Note: the PDK is modified. The flow below ran on IHP SG13G2 with a modified .lib file, in which the cells' delays, pin capacitances and power were randomly rescaled. The results are therefore not those of the original IHP SG13G2. The other PDK files (.lef, .gds, wire RC) are unchanged.

--- config.mk ---
export PLATFORM = ihp-sg13g2
export DESIGN_NAME = gemm_multi_lane_top
export DESIGN_NICKNAME = d
export VERILOG_FILES = /design/src/rtl/gemm_pkg.sv /design/src/rtl/gemm_mac_lane.sv /design/src/rtl/gemm_multi_lane_top.sv
export SDC_FILE = /design/constraint.sdc
export NUM_CORES = 2
export LEC_CHECK = 0
export BUFFER_PORTS_ARGS = -buffer_cell sg13g2_buf_4
export CORE_MARGIN = 20
export CORE_UTILIZATION = 60
export CTS_BUF_LIST = sg13g2_buf_8
export DETAILED_ROUTE_END_ITERATION = 6
export GPL_TIMING_DRIVEN = 0
export HOLD_SLACK_MARGIN = 0.08
export LIB_FILES = /design/modified/sg13g2_stdcell_typ_1p20V_25C.lib
export PLACE_DENSITY = 0.77
export SLEW_MARGIN = 20
export SYNTH_ARGS = -nofsm -noshare
export SYNTH_HDL_FRONTEND = slang
export SYNTH_SLANG_ARGS = --single-unit
--- constraint.sdc ---
create_clock -name clk_i -period 10.1 [get_ports clk_i]
set_input_delay 2.525 -clock clk_i [delete_from_list [all_inputs] [get_ports clk_i]]
set_output_delay 2.525 -clock clk_i [all_outputs]
set_load 0.1 [all_outputs]
--- src/rtl/gemm_pkg.sv ---
// Shared types, default widths and small helpers for the multi-lane GEMM engine.
package gemm_pkg;

  localparam int DefInDataWidth   = 8;
  localparam int DefOutDataWidth  = 32;
  localparam int DefNumLanes      = 4;
  localparam int DefAddrWidth     = 12;
  localparam int DefSizeAddrWidth = 8;

  typedef enum logic [2:0] {
    IDLE,
    COMPUTE,
    DRAIN,
    WRITE,
    DONE
  } gemm_state_e;

  function automatic int unsigned ceil_div(input int unsigned num, input int unsigned den);
    return (num + den - 1) / den;
  endfunction

  // Lane `lane` of column tile `tile` holds a real column only while it is below the column count.
  function automatic logic lane_mask(input int unsigned tile, input int unsigned lane,
                                     input int unsigned lanes, input int unsigned cols);
    return (tile * lanes + lane) < cols;
  endfunction

endpackage

--- src/rtl/gemm_mac_lane.sv ---
// One multiply-accumulate lane: extends both operands by mode, then loads or adds the product.
module gemm_mac_lane import gemm_pkg::*; #(
  parameter int InDataWidth  = DefInDataWidth,
  parameter int OutDataWidth = DefOutDataWidth
) (
  input  logic                    clk,
  input  logic                    rst_n,
  input  logic                    valid,
  input  logic                    first,
  input  logic                    signed_mode,
  input  logic [InDataWidth-1:0]  a,
  input  logic [InDataWidth-1:0]  b,
  output logic [OutDataWidth-1:0] acc
);

  localparam int ExtWidth = OutDataWidth - InDataWidth;

  logic [OutDataWidth-1:0] a_ext;
  logic [OutDataWidth-1:0] b_ext;
  logic [OutDataWidth-1:0] product;

  always_comb begin
    a_ext   = signed_mode ? {{ExtWidth{a[InDataWidth-1]}}, a} : {{ExtWidth{1'b0}}, a};
    b_ext   = signed_mode ? {{ExtWidth{b[InDataWidth-1]}}, b} : {{ExtWidth{1'b0}}, b};
    product = a_ext * b_ext;
  end

  // NOTE: registered state uses non-blocking assignments so every flop samples pre-edge values.
  always_ff @(posedge clk or negedge rst_n) begin
    if (!rst_n) begin
      acc <= '0;
    end else if (valid) begin
      acc <= first ? product : acc + product;
    end
  end

endmodule

--- src/rtl/gemm_multi_lane_top.sv ---
// GEMM engine: walks C row tiles, streams A scalars and packed B words, writes packed C words.
module gemm_multi_lane_top import gemm_pkg::*; #(
  parameter int InDataWidth   = DefInDataWidth,
  parameter int OutDataWidth  = DefOutDataWidth,
  parameter int NumLanes      = DefNumLanes,
  parameter int AddrWidth     = DefAddrWidth,
  parameter int SizeAddrWidth = DefSizeAddrWidth
) (
  input  logic                             clk_i,
  input  logic                             rst_ni,
  input  logic                             start_i,
  input  logic                             signed_mode_i,
  input  logic [SizeAddrWidth-1:0]         M_size_i,
  input  logic [SizeAddrWidth-1:0]         K_size_i,
  input  logic [SizeAddrWidth-1:0]         N_size_i,
  output logic [AddrWidth-1:0]             sram_a_addr_o,
  input  logic [InDataWidth-1:0]           sram_a_rdata_i,
  output logic [AddrWidth-1:0]             sram_b_addr_o,
  input  logic [NumLanes*InDataWidth-1:0]  sram_b_rdata_i,
  output logic [AddrWidth-1:0]             sram_c_addr_o,
  output logic [NumLanes*OutDataWidth-1:0] sram_c_wdata_o,
  output logic                             sram_c_we_o,
  output logic [NumLanes-1:0]              sram_c_lane_en_o,
  output logic                             busy_o,
  output logic                             done_o
);

  localparam logic [SizeAddrWidth-1:0] SizeOne = SizeAddrWidth'(1);

  gemm_state_e state_q, state_d;

  logic [SizeAddrWidth-1:0]         m_size_q, k_size_q, n_size_q, nt_q;
  logic [SizeAddrWidth-1:0]         m_q, t_q, k_q;
  logic                             signed_q, valid_q, first_q;
  logic                             zero_size, k_last, t_last, m_last;
  logic [NumLanes*OutDataWidth-1:0] acc_word;
  logic [NumLanes-1:0]              tile_mask;

  assign zero_size = (M_size_i == '0) || (K_size_i == '0) || (N_size_i == '0);
  assign k_last    = (k_q == k_size_q - SizeOne);
  assign t_last    = (t_q == nt_q - SizeOne);
  assign m_last    = (m_q == m_size_q - SizeOne);

  // NOTE: every variable gets its default first so no path through the case infers a latch.
  always_comb begin
    state_d = state_q;
    case (state_q)
      IDLE:    if (start_i) state_d = zero_size ? DONE : COMPUTE;
      COMPUTE: if (k_last) state_d = DRAIN;
      DRAIN:   state_d = WRITE;
      WRITE:   state_d = (t_last && m_last) ? DONE : COMPUTE;
      DONE:    state_d = IDLE;
      default: state_d = IDLE;
    endcase
  end

  always_ff @(posedge clk_i or negedge rst_ni) begin
    if (!rst_ni) state_q <= IDLE;
    else         state_q <= state_d;
  end

  always_ff @(posedge clk_i or negedge rst_ni) begin
    if (!rst_ni) begin
      m_size_q <= '0;
      k_size_q <= '0;
      n_size_q <= '0;
      nt_q     <= '0;
      signed_q <= 1'b0;
      m_q      <= '0;
      t_q      <= '0;
      k_q      <= '0;
    end else begin
      case (state_q)
        IDLE: if (start_i) begin
          m_size_q <= M_size_i;
          k_size_q <= K_size_i;
          n_size_q <= N_size_i;
          nt_q     <= SizeAddrWidth'(ceil_div(32'(N_size_i), NumLanes));
          signed_q <= signed_mode_i;
          m_q      <= '0;
          t_q      <= '0;
          k_q      <= '0;
        end
        COMPUTE: k_q <= k_last ? '0 : k_q + SizeOne;
        WRITE: begin
          if (t_last) begin
            t_q <= '0;
            m_q <= m_q + SizeOne;
          end else begin
            t_q <= t_q + SizeOne;
          end
        end
        default: ;
      endcase
    end
  end

  // SRAM data returns one cycle after its address, so valid/first trail the COMPUTE cycle.
  always_ff @(posedge clk_i or negedge rst_ni) begin
    if (!rst_ni) begin
      valid_q <= 1'b0;
      first_q <= 1'b0;
    end else begin
      valid_q <= (state_q == COMPUTE);
      first_q <= (state_q == COMPUTE) && (k_q == '0);
    end
  end

  for (genvar l = 0; l < NumLanes; l++) begin : g_lane
    gemm_mac_lane #(
      .InDataWidth (InDataWidth),
      .OutDataWidth(OutDataWidth)
    ) u_lane (
      .clk        (clk_i),
      .rst_n      (rst_ni),
      .valid      (valid_q),
      .first      (first_q),
      .signed_mode(signed_q),
      .a          (sram_a_rdata_i),
      .b          (sram_b_rdata_i[l*InDataWidth +: InDataWidth]),
      .acc        (acc_word[l*OutDataWidth +: OutDataWidth])
    );
    assign tile_mask[l] = lane_mask(32'(t_q), l, NumLanes, 32'(n_size_q));
  end

  always_comb begin
    sram_a_addr_o    = '0;
    sram_b_addr_o    = '0;
    sram_c_addr_o    = '0;
    sram_c_wdata_o   = '0;
    sram_c_we_o      = 1'b0;
    sram_c_lane_en_o = '0;
    if (state_q == COMPUTE) begin
      sram_a_addr_o = AddrWidth'(m_q) * AddrWidth'(k_size_q) + AddrWidth'(k_q);
      sram_b_addr_o = AddrWidth'(k_q) * AddrWidth'(nt_q) + AddrWidth'(t_q);
    end
    if (state_q == WRITE) begin
      sram_c_addr_o    = AddrWidth'(m_q) * AddrWidth'(nt_q) + AddrWidth'(t_q);
      sram_c_wdata_o   = acc_word;
      sram_c_we_o      = 1'b1;
      sram_c_lane_en_o = tile_mask;
    end
  end

  assign busy_o = (state_q == COMPUTE) || (state_q == DRAIN) || (state_q == WRITE);
  assign done_o = (state_q == DONE);

endmodule
--- ihp-sg13g2_excerpts/config.mk ---
# From ihp-sg13g2/config.mk (excerpt)
# A value set with ?= is a default, which the design's own settings replace.
export DONT_USE_CELLS += \
sg13g2_lgcp_1 \
sg13g2_sighold \
sg13g2_slgcp_1 \
sg13g2_dfrbp_2
export IO_PLACER_V ?= Metal2
export IO_PLACER_H ?= Metal3
export CORE_MARGIN ?= 17.5
export PLACE_DENSITY ?= 0.65
export MIN_ROUTING_LAYER    ?= Metal2
export MAX_ROUTING_LAYER    ?= Metal5
--- ihp-sg13g2_excerpts/tech.lef ---
# From ihp-sg13g2/lef/sg13g2_tech.lef (excerpt)
LAYER Metal1
  TYPE ROUTING ;
  DIRECTION HORIZONTAL ;
  PITCH 0.42 ;
  WIDTH 0.16 ;
END Metal1
LAYER Metal2
  TYPE ROUTING ;
  DIRECTION VERTICAL ;
  PITCH 0.48 ;
  WIDTH 0.20 ;
END Metal2
LAYER Metal3
  TYPE ROUTING ;
  DIRECTION HORIZONTAL ;
  PITCH 0.42 ;
  WIDTH 0.20 ;
END Metal3
LAYER Metal4
  TYPE ROUTING ;
  DIRECTION VERTICAL ;
  PITCH 0.48 ;
  WIDTH 0.20 ;
END Metal4
LAYER Metal5
  TYPE ROUTING ;
  DIRECTION HORIZONTAL ;
  PITCH 0.42 ;
  WIDTH 0.20 ;
END Metal5
# From ihp-sg13g2/lef/sg13g2_stdcell.lef (excerpt)
SITE CoreSite
  CLASS CORE ;
  SIZE 0.48 BY 3.78 ;
END CoreSite
--- ihp-sg13g2_excerpts/setRC.tcl ---
# From ihp-sg13g2/setRC.tcl (excerpt)
# kohm/um and pF/um, for estimates until the routed wires are extracted.
set_layer_rc -layer Metal2 -resistance 2.53519E-03 -capacitance 1.69121E-04
set_layer_rc -layer Metal3 -resistance 1.54329E-03 -capacitance 1.82832E-04
set_layer_rc -layer Metal4 -resistance 6.31424E-04 -capacitance 1.66454E-04
set_layer_rc -layer Metal5 -resistance 6.84051E-04 -capacitance 8.57431E-05
set_wire_rc -signal -resistance 2.07259E-03 -capacitance 1.73072E-04
set_wire_rc -clock -resistance 2.48603E-03 -capacitance 1.44812E-04
--- ihp-sg13g2_excerpts/modified/cells.lib ---
/* modified .lib (not the original values) */
/* Excerpt of the modified library that the flow read. It holds, for a selection of cell families,
   the type with the most instances after synthesis. Some cells of the worst setup path after layout
   are included. Delay tables are given for some arcs of that path, cut to the rows and columns near
   its slews and loads. Where several tables fit an arc's edges, the slowest sets its delay; tables
   that set no delay on this path are left out. The other tables are samples, cut to their first
   index points. Everything else is left out. */
/* /design/modified/sg13g2_stdcell_typ_1p20V_25C.lib (modified) */
library (sg13g2_stdcell_typ_1p20V_25C) {
  delay_model : table_lookup;
  capacitive_load_unit (1,pf);
  leakage_power_unit : "1pW";
  time_unit : "1ns";
  voltage_unit : "1V";
  input_threshold_pct_fall : 50;
  input_threshold_pct_rise : 50;
  nom_voltage : 1.2;
  output_threshold_pct_fall : 50;
  output_threshold_pct_rise : 50;
  slew_lower_threshold_pct_fall : 20;
  slew_lower_threshold_pct_rise : 20;
  slew_upper_threshold_pct_fall : 80;
  slew_upper_threshold_pct_rise : 80;
  power_lut_template (POWER_7x7ds1) {
    variable_1 : input_transition_time;
    variable_2 : total_output_net_capacitance;
  }
  lu_table_template (TIMING_DELAY_7x7ds1) {
    variable_1 : input_net_transition;
    variable_2 : total_output_net_capacitance;
  }
  power_lut_template (passive_POWER_7x1ds1) {
    variable_1 : input_transition_time;
  }
  cell (sg13g2_a21o_1) {
    area : 12.7008;
    pin (X) {
      direction : "output";
      function : "((A1*A2)+B1)";
      max_capacitance : 0.3;
      timing () {
        related_pin : "B1";
        timing_sense : positive_unate;
        timing_type : combinational;
        when : "(A1 * !A2)";
        cell_rise (TIMING_DELAY_7x7ds1) {
          index_1 ("0.0186, 0.0966");
          index_2 ("0.001, 0.0234");
          values ( \
            "0.0407283, 0.0917701", \
            "0.0669504, 0.119194" \
          );
        }
      }
    }
    pin (A1) {
      direction : "input";
      capacitance : 0.00298934;
    }
    pin (A2) {
      direction : "input";
      capacitance : 0.00308807;
    }
    pin (B1) {
      direction : "input";
      capacitance : 0.00289479;
    }
  }
  cell (sg13g2_a21oi_1) {
    area : 9.072;
    cell_leakage_power : 136.228;
    pin (Y) {
      direction : "output";
      function : "!((A1*A2)+B1)";
      max_capacitance : 0.3;
    }
    pin (A1) {
      direction : "input";
      capacitance : 0.00331531;
    }
    pin (A2) {
      direction : "input";
      capacitance : 0.00335444;
    }
    pin (B1) {
      direction : "input";
      capacitance : 0.00316612;
    }
  }
  cell (sg13g2_and2_1) {
    area : 9.072;
    cell_leakage_power : 101.831;
    pin (X) {
      direction : "output";
      function : "(A*B)";
      max_capacitance : 0.3;
      timing () {
        related_pin : "A";
        timing_sense : positive_unate;
        timing_type : combinational;
        cell_rise (TIMING_DELAY_7x7ds1) {
          index_1 ("0.0186, 0.0966");
          index_2 ("0.001, 0.0234");
          values ( \
            "0.0450823, 0.0918558", \
            "0.0669713, 0.114407" \
          );
        }
      }
    }
    pin (A) {
      direction : "input";
      capacitance : 0.00310192;
    }
    pin (B) {
      direction : "input";
      capacitance : 0.00309407;
    }
  }
  cell (sg13g2_buf_1) {
    area : 7.2576;
    cell_leakage_power : 80.5314;
    pin (X) {
      direction : "output";
      function : "A";
      max_capacitance : 0.3;
    }
    pin (A) {
      direction : "input";
      capacitance : 0.00219549;
    }
  }
  cell (sg13g2_buf_16) {
    area : 45.36;
    pin (X) {
      direction : "output";
      function : "A";
      max_capacitance : 4.8;
      timing () {
        related_pin : "A";
        timing_sense : positive_unate;
        timing_type : combinational;
        cell_rise (TIMING_DELAY_7x7ds1) {
          index_1 ("0.0186, 0.0966");
          index_2 ("0.001, 0.3744, 0.624");
          values ( \
            "0.0374996, 0.0870611, 0.116582", \
            "0.0627187, 0.11308, 0.142538" \
          );
        }
      }
    }
    pin (A) {
      direction : "input";
      capacitance : 0.0165384;
    }
  }
  cell (sg13g2_dfrbpq_1) {
    area : 48.9888;
    cell_leakage_power : 439.044;
    pin (Q) {
      direction : "output";
      function : "IQ";
      max_capacitance : 0.3;
      timing () {
        related_pin : "CLK";
        timing_sense : non_unate;
        timing_type : rising_edge;
        cell_rise (TIMING_DELAY_7x7ds1) {
          index_1 ("0.0186, 0.0966, 0.174");
          index_2 ("0.001, 0.0234");
          values ( \
            "0.15006, 0.212694", \
            "0.186128, 0.249314", \
            "0.21077, 0.27384" \
          );
        }
      }
    }
    pin (CLK) {
      direction : "input";
      capacitance : 0.00293586;
      internal_power () {
        rise_power (passive_POWER_7x1ds1) {
          index_1 ("0.0186, 0.0966");
          values ( \
            "0.0113782, 0.0109803" \
          );
        }
      }
    }
    pin (D) {
      direction : "input";
      capacitance : 0.0015048;
    }
    pin (RESET_B) {
      direction : "input";
      capacitance : 0.00539186;
    }
    ff (IQ,IQN) {
      clear : "RESET_B'";
      clocked_on : "CLK";
      next_state : "D";
    }
  }
  cell (sg13g2_inv_1) {
    area : 5.4432;
    cell_leakage_power : 72.4537;
    pin (Y) {
      direction : "output";
      function : "!(A)";
      max_capacitance : 0.3;
      timing () {
        related_pin : "A";
        timing_sense : negative_unate;
        timing_type : combinational;
        cell_fall (TIMING_DELAY_7x7ds1) {
          index_1 ("0.0966, 0.174, 0.3294");
          index_2 ("0.001, 0.0234");
          values ( \
            "0.0269853, 0.080138", \
            "0.0342766, 0.103289", \
            "0.0434983, 0.137931" \
          );
        }
      }
    }
    pin (A) {
      direction : "input";
      capacitance : 0.00286745;
    }
  }
  cell (sg13g2_mux2_1) {
    area : 18.144;
    cell_leakage_power : 300.534;
    pin (X) {
      direction : "output";
      function : "(!S*A0)+(S*A1)";
      max_capacitance : 0.3;
      timing () {
        related_pin : "A0";
        timing_sense : positive_unate;
        timing_type : combinational;
        cell_rise (TIMING_DELAY_7x7ds1) {
          index_1 ("0.174, 0.3294");
          index_2 ("0.001, 0.0234, 0.039");
          values ( \
            "0.107839, 0.163705, 0.198408", \
            "0.13496, 0.191941, 0.226448" \
          );
        }
      }
    }
    pin (A0) {
      direction : "input";
      capacitance : 0.00322544;
    }
    pin (A1) {
      direction : "input";
      capacitance : 0.00334615;
    }
    pin (S) {
      direction : "input";
      capacitance : 0.00585836;
    }
  }
  cell (sg13g2_nand2_1) {
    area : 7.2576;
    cell_leakage_power : 90.9951;
    pin (Y) {
      direction : "output";
      function : "!(A*B)";
      max_capacitance : 0.3;
      timing () {
        related_pin : "A";
        timing_sense : negative_unate;
        timing_type : combinational;
        cell_fall (TIMING_DELAY_7x7ds1) {
          index_1 ("0.0186, 0.0966");
          index_2 ("0.001, 0.0234");
          values ( \
            "0.0340687, 0.14028", \
            "0.0598123, 0.187127" \
          );
        }
      }
      internal_power () {
        related_pin : "B";
        rise_power (POWER_7x7ds1) {
          index_1 ("0.0186, 0.0966");
          index_2 ("0.001, 0.0234, 0.039");
          values ( \
            "0.00159206, 0.00171248, 0.00169234", \
            "0.00146756, 0.00160138, 0.00160562" \
          );
        }
      }
    }
    pin (A) {
      direction : "input";
      capacitance : 0.00277049;
    }
    pin (B) {
      direction : "input";
      capacitance : 0.002859;
    }
  }
  cell (sg13g2_nor2_1) {
    area : 7.2576;
    cell_leakage_power : 100.337;
    pin (Y) {
      direction : "output";
      function : "!(A+B)";
      max_capacitance : 0.3;
      timing () {
        related_pin : "B";
        timing_sense : negative_unate;
        timing_type : combinational;
        cell_rise (TIMING_DELAY_7x7ds1) {
          index_1 ("0.0186, 0.0966, 0.174");
          index_2 ("0.001, 0.0234, 0.039, 0.0648");
          values ( \
            "0.0396969, 0.18803, 0.288934, 0.454925", \
            "0.0653165, 0.227571, 0.328587, 0.495217", \
            "0.0791551, 0.264823, 0.36728, 0.533831" \
          );
        }
      }
    }
    pin (A) {
      direction : "input";
      capacitance : 0.00273661;
    }
    pin (B) {
      direction : "input";
      capacitance : 0.00262715;
    }
  }
  cell (sg13g2_o21ai_1) {
    area : 9.072;
    cell_leakage_power : 97.5128;
    pin (Y) {
      direction : "output";
      function : "!((A1+A2)*B1)";
      max_capacitance : 0.3;
      timing () {
        related_pin : "A1";
        timing_sense : negative_unate;
        timing_type : combinational;
        cell_rise (TIMING_DELAY_7x7ds1) {
          index_1 ("0.0186, 0.0966, 0.174");
          index_2 ("0.001, 0.0234, 0.039");
          values ( \
            "0.0581521, 0.194555, 0.287956", \
            "0.082953, 0.222748, 0.316395", \
            "0.0990791, 0.246876, 0.340865" \
          );
        }
      }
    }
    pin (A1) {
      direction : "input";
      capacitance : 0.0032704;
    }
    pin (A2) {
      direction : "input";
      capacitance : 0.00324038;
    }
    pin (B1) {
      direction : "input";
      capacitance : 0.00311334;
    }
  }
  cell (sg13g2_or2_1) {
    area : 9.072;
    cell_leakage_power : 78.1286;
    pin (X) {
      direction : "output";
      function : "(A+B)";
      max_capacitance : 0.3;
    }
    pin (A) {
      direction : "input";
      capacitance : 0.00212313;
    }
    pin (B) {
      direction : "input";
      capacitance : 0.00197552;
    }
  }
  cell (sg13g2_or3_1) {
    area : 12.7008;
    pin (X) {
      direction : "output";
      function : "(A+B+C)";
      max_capacitance : 0.3;
      timing () {
        related_pin : "A";
        timing_sense : positive_unate;
        timing_type : combinational;
        cell_rise (TIMING_DELAY_7x7ds1) {
          index_1 ("0.6408, 1.263");
          index_2 ("0.001, 0.0234");
          values ( \
            "0.152969, 0.204667", \
            "0.203886, 0.264391" \
          );
        }
      }
    }
    pin (A) {
      direction : "input";
      capacitance : 0.00223104;
    }
    pin (B) {
      direction : "input";
      capacitance : 0.00217376;
    }
    pin (C) {
      direction : "input";
      capacitance : 0.00206665;
    }
  }
  cell (sg13g2_xnor2_1) {
    area : 14.5152;
    cell_leakage_power : 149.971;
    pin (Y) {
      direction : "output";
      function : "!(A^B)";
      max_capacitance : 0.3;
      timing () {
        related_pin : "A";
        timing_sense : non_unate;
        timing_type : combinational;
        cell_rise (TIMING_DELAY_7x7ds1) {
          index_1 ("0.0186, 0.0966");
          index_2 ("0.001, 0.0234, 0.039");
          values ( \
            "0.0391652, 0.134219, 0.19897", \
            "0.0589952, 0.15738, 0.222393" \
          );
        }
      }
      internal_power () {
        related_pin : "B";
        rise_power (POWER_7x7ds1) {
          index_1 ("0.0186, 0.0966");
          index_2 ("0.001, 0.0234, 0.039");
          values ( \
            "0.00795466, 0.0079216, 0.00774113", \
            "0.00761747, 0.00777512, 0.00773681" \
          );
        }
      }
    }
    pin (A) {
      direction : "input";
      capacitance : 0.0062964;
    }
    pin (B) {
      direction : "input";
      capacitance : 0.00569891;
    }
  }
}
Results with the modified .lib:
# The excerpt's cells in the synthesized netlist

Cells by type:

| cell                          | count | area of all instances (um^2) |
|---|---|---|
| nand2_1                       | 978   | 7097.9 |
| buf_1                         | 870   | 6314.1 |
| nor2_1                        | 770   | 5588.4 |
| xnor2_1                       | 757   | 10988.0 |
| o21ai_1                       | 741   | 6722.4 |
| a21oi_1                       | 561   | 5089.4 |
| inv_1                         | 256   | 1393.5 |
| and2_1                        | 241   | 2186.4 |
| dfrbpq_1                      | 189   | 9258.9 |
| a21o_1                        | 187   | 2375.0 |
| mux2_1                        | 161   | 2921.2 |
| or2_1                         | 134   | 1215.6 |
| or3_1                         | 32    | 406.4 |
| buf_16                        | 7     | 317.5 |
| types not in the excerpt (24) | 2057  | 23860.4 |
| all cells                     | 7941  | 85735.1 |

# Slew, load and delay along the final worst setup path

With extracted wires. A load is pins plus wire; the timer also models wire resistance, so a delay can differ from the table's value at that load.

Kind: input port to flip-flop
Input arrival: 2.5250 ns

Arcs:

| cell            | timing arc | transitions | input wire delay (ns) | input transition (ns) | load capacitance (pF) | arc delay (ns) | arrival at the output (ns) |
|---|---|---|---|---|---|---|---|
| buf_8           | A->X       | rise->rise  | 0.0001                | 0.0002                | 0.0334                | 0.0397         | 2.5648 |
| buf_16          | A->X       | rise->rise  | 0.0006                | 0.0190                | 0.0128                | 0.0392         | 2.6046 |
| buf_1           | A->X       | rise->rise  | 0.0001                | 0.0116                | 0.0582                | 0.1394         | 2.7442 |
| buf_8           | A->X       | rise->rise  | 0.0014                | 0.1616                | 0.0258                | 0.0833         | 2.8288 |
| buf_1           | A->X       | rise->rise  | 0.0002                | 0.0217                | 0.0480                | 0.1236         | 2.9526 |
| buf_8           | A->X       | rise->rise  | 0.0008                | 0.1341                | 0.0275                | 0.0777         | 3.0311 |
| buf_1           | A->X       | rise->rise  | 0.0008                | 0.0213                | 0.0741                | 0.1718         | 3.2038 |
| buf_8           | A->X       | rise->rise  | 0.0016                | 0.2045                | 0.0471                | 0.0961         | 3.3015 |
| buf_1           | A->X       | rise->rise  | 0.0002                | 0.0288                | 0.0844                | 0.1925         | 3.4942 |
| buf_8           | A->X       | rise->rise  | 0.0032                | 0.2322                | 0.0254                | 0.0949         | 3.5922 |
| buf_1           | A->X       | rise->rise  | 0.0001                | 0.0238                | 0.0838                | 0.1902         | 3.7824 |
| buf_8           | A->X       | rise->rise  | 0.0029                | 0.2306                | 0.0135                | 0.0914         | 3.8767 |
| [18 not listed] | --         | --          | --                    | --                    | --                    | --             | -- |
| buf_1           | A->X       | rise->rise  | 0.0000                | 0.0680                | 0.0170                | 0.0789         | 6.3116 |
| nand2_1         | A->Y       | rise->fall  | 0.0002                | 0.0519                | 0.0084                | 0.0832         | 6.3950 |
| nor3_1          | A->Y       | fall->rise  | 0.0001                | 0.0708                | 0.0733                | 0.8149         | 7.2100 |
| or3_1           | A->X       | rise->rise  | 0.0077                | 1.0326                | 0.0028                | 0.1897         | 7.4074 |
| buf_1           | A->X       | rise->rise  | 0.0000                | 0.0338                | 0.0100                | 0.0553         | 7.4628 |
| buf_1           | A->X       | rise->rise  | 0.0001                | 0.0332                | 0.0429                | 0.1174         | 7.5802 |
| inv_1           | A->Y       | rise->fall  | 0.0012                | 0.1206                | 0.0217                | 0.0827         | 7.6641 |
| buf_1           | A->X       | fall->fall  | 0.0001                | 0.0668                | 0.0117                | 0.0668         | 7.7310 |
| buf_1           | A->X       | fall->fall  | 0.0001                | 0.0307                | 0.0405                | 0.1012         | 7.8323 |
| nor2_1          | B->Y       | fall->rise  | 0.0007                | 0.0873                | 0.0308                | 0.2703         | 8.1032 |
| mux2_1          | A0->X      | rise->rise  | 0.0002                | 0.2961                | 0.0072                | 0.1450         | 8.2484 |
| a21o_1          | B1->X      | rise->rise  | 0.0001                | 0.0392                | 0.0044                | 0.0555         | 8.3040 |

Arrival: 8.3040 ns
Data required time: 10.1925 ns
Slack: 1.8885 ns

Results with the modified .lib:
==> results by group <==
Status
  – Status: finished, violations left
  – Failing checks: max-fanout violations

Logic synthesis
  – Yosys top cell by area: xnor2_1
  – YS warnings: 1
  – Synthesized area: 0.0857 mm²
  – Area contributors post-synth: xnor2_1 13%, dfrbpq_1 11%, nand2_1 8.3%
  – Unique masters post-synth: 38
  – #FFs+latches synth: 189
  – Post-Syn Nets: 8009
  – Synthesized area per cell: 10.8 µm²
  – Syn Inst Count: slightly below 8000
  – Sequential share of the synthesized area: 10.8%
  – Top cell type's share of synthesized area: 12.8%

Setup path
  – CP endpoint kind: flip-flop
  – Crit path buf inv count: 24
  – Reg2reg path depth: 32
  – CP startpoint: sram_a_rdata_i[0]
  – CP required: 10190 ps
  – Max stage delay on crit path: 810 ps
  – CP top delay family: buffers and inverters
  – CP max-delay cell: nor3_1
  – Crit path launch type: input port
  – R2R Path Start: signed_q
  – CP dominant cell by count: buf_1
  – CP max FO: 8
  – Arr. time, crit path: about 8300 ps
  – WP depth: 42
  – Critical path class: in2reg

STA
  – Min cycle time layout: 8210 ps
  – Count of final setup violators: 0
  – Setup TNS Final: 0 ps
  – Fin crit share: 81.3%
  – Skew final: 11.1 ps
  – Achievable Freq: 0.122 GHz
  – Max-fanout violation count: 1
  – Worst slew pin tran: 1030 ps
  – RSZ-0062 raised after global routing: no
  – Final hold vios: 0
  – Worst rel slew slack: between 50% and 60%
  – Max-slew violations: 0

Die
  – Initial Utilization: 60.7%
  – DIE WIDTH: 418 µm
  – I/O pin total: 239
  – # Taps: 0
  – Chip Height: 418 µm
  – Die ar.: ~0.17 mm²
  – Row Count: slightly below 100
  – Core box area: roughly 0.14 mm²

Pwr
  – Sequential power share: 22.8%
  – Combinational power share: 67.3%
  – Net Sw Frac: 45.9%
  – Power per Cell Area: 64.4 mW/mm²
  – Clock power share: 9.9%
  – Leakage: 2520 nW
  – Switching power: 2.75 mW
  – Internal power: 3.24 mW
  – Peak supply drop: 0.00377 V

Clocking
  – Worst-path clk slew: 20 ps
  – Num Clock Sinks: about 190
  – Hold Buf Count CTS: 0
  – CTS buffer count: 49
  – Post-cts sizing count: 0
  – CTS tree: built
  – Worst-skew pair later-pin latency: between 200 and 250 ps
  – Max clock buf depth: 3
  – CTS root buf: buf_8
  – Htree depth: 5
  – Number of setup buffers added after CTS: 0

Routing
  – Vias post-DR: 59300
  – Initial DRT Pass Iterations: 5
  – Post-route DRC: 0
  – Max layer used: Metal5
  – Routed Metal2 length: 109 mm
  – Routed len/inst: 31.9 µm
  – Vias per inst: 6.87
  – Drt first-iter violations: 5935
  – Final wirelength: between 200 and 300 mm
  – Metal4 wire len: 43.5 mm
  – Detail Route Antenna Nets: 0
  – Routed length on Metal3: 119 mm

Placed design
  – DP HPWL: 232 mm
  – PortBufs: 197
  – GPL Wtd Cong: 0.619
  – Dpl cells: roughly 8600

Worst hold path
  – Worst hold path cell count: 2
  – Hold Crit Class: reg2reg
  – Hold Crit Start: g_lane[1].u_lane.acc[30]

Finish
  – Nets: 8698
  – Share of layout cells above drive strength 1: 6.77%
  – Sequential standard cell area: 0.00926 mm²
  – Area grow syn2layout: 8.44%
  – Final std cells w/o fill: between 8000 and 9000
  – Most common cell after layout, fill and taps aside: buf_1
  – Multi-input gate area: between 0.06 and 0.07 mm²
  – Most frequent cells in the layout: 1311 x buf_1, 978 x nand2_1, 770 x nor2_1, 757 x xnor2_1, 741 x o21ai_1
  – Fillers: 8061

Global routing
  – GRT Total Usage: 19.5%
  – GRT Residual Overflow: 0
  – First-pass GRT wire length: around 400 mm
  – Number of global-route vias before repair: 54000
  – Initial antenna violation count: 0
  – Largest net degree at the start of global routing: 17

Run
  – Max Cap Violations: 0
-- registers in the layout, summed over array words and instances (netlist names) --
register	cells
g_lane.u_lane.acc	128
k_q	8
k_size_q	8
m_q	8
m_size_q	8
n_size_q	8
t_q	8
nt_q	7
state_q	3
first_q	1
signed_q	1
valid_q	1
-- worst register-to-register path: cells and delay by family, from the launching register on --
family                    cells  stage delay (ps)
AOI/OAI and AO/OA             7              580
DFF                           1              190
muxes                         1              150
and+or+nand+nor               7             2300
buffers and inverters        14             1370
xor gates and xnor gates      3              470
-- power by group through the flow --
| stage | clock network [mW] | registers (mW) | logic [mW] |
|---|---|---|---|
| 2_1_floorplan | 0 | 1.36 | 3.08 |
| 3_3_place_gp | 0 | 1.37 | 3.69 |
| 3_5_place_dp | 0 | 1.37 | 3.87 |
| 4_1_cts | 0.582 | 1.36 | 3.89 |
| 5_1_grt | 0.614 | 1.37 | 4.36 |
| 6_report | 0.591 | 1.37 | 4.03 |
-- synth_stat cells (all sizes together) --
master and count:
buf 1127, nand2 998, nor2 783, xnor2 757, o21ai 741, a21oi 575, nand3 283, inv 257
nor3 245, and2 241, xor2 234, dfrbpq 189, a21o 187, a221oi 183, nand2b 179, a22oi 164
mux2 161, or2 134, nand4 121, nor2b 99, and3 71, nor4 66, nand3b 65, or3 32
and4 29, or4 20
-- stage by stage --
stage / utilization, % / cell area (µm²) / power (mW) / setup slack [ps] / hold WS, ps
finish: 65.8 / 93000 / 5.99 / 1890 / 260
CTS: 65.8 / 93000 / 5.84 / 2020 / 261
global placement: 62.7 / 88600 / 5.06 / 2960 / 249
global route: 65.8 / 93000 / 6.34 / 1710 / 270
detailed placement: 64.9 / 91800 / 5.25 / 1780 / 255
floorplan: - / 85700 / 4.44 / 4240 / 240
-- worst paths after layout --
path,slack (ps),endpoint
worst max-delay path,1890,g_lane[0].u_lane.acc[19]
worst min-delay path,260,g_lane[1].u_lane.acc[30]
worst max register to register,4930,g_lane[0].u_lane.acc[19]
worst min register to register,260,g_lane[1].u_lane.acc[30]
max in group asynchronous,6650,g_lane[1].u_lane.acc[4]
min in group asynchronous,2820,g_lane[0].u_lane.acc[13]
-- metal layers --
layer | global-route usage (%) | up-vias
Metal2 | 42.6 | 26900
Metal3 | 30.8 | 4250
Metal4 | 5.78 | 291
Metal1 | - | 27900
Metal5 | 0.541 | -
-- cells by family after synthesis --
family,count (synthesis),share of synthesized area (%)
AND/OR/NAND/NOR,3366,33.7
multiplexers,161,3.41
buffers and inverters,1384,13.3
flip-flops,189,10.8
AO/OA/AOI/OAI,1850,22.0
XOR/XNOR,991,16.8
-- layout make-up --
class | count | area share, %
multi-input combinational | 6368 | 70.0
sequential | 189 | 9.96
clock buffer | 49 | 1.24
clock inverter | 3 | 0.0176
buffer | 1127 | 10.8
antenna | 1 | 0.00585
inverter | 257 | 1.51
timing repair buffer | 638 | 6.52
No activity file was read; power rests on OpenSTA's default activity.
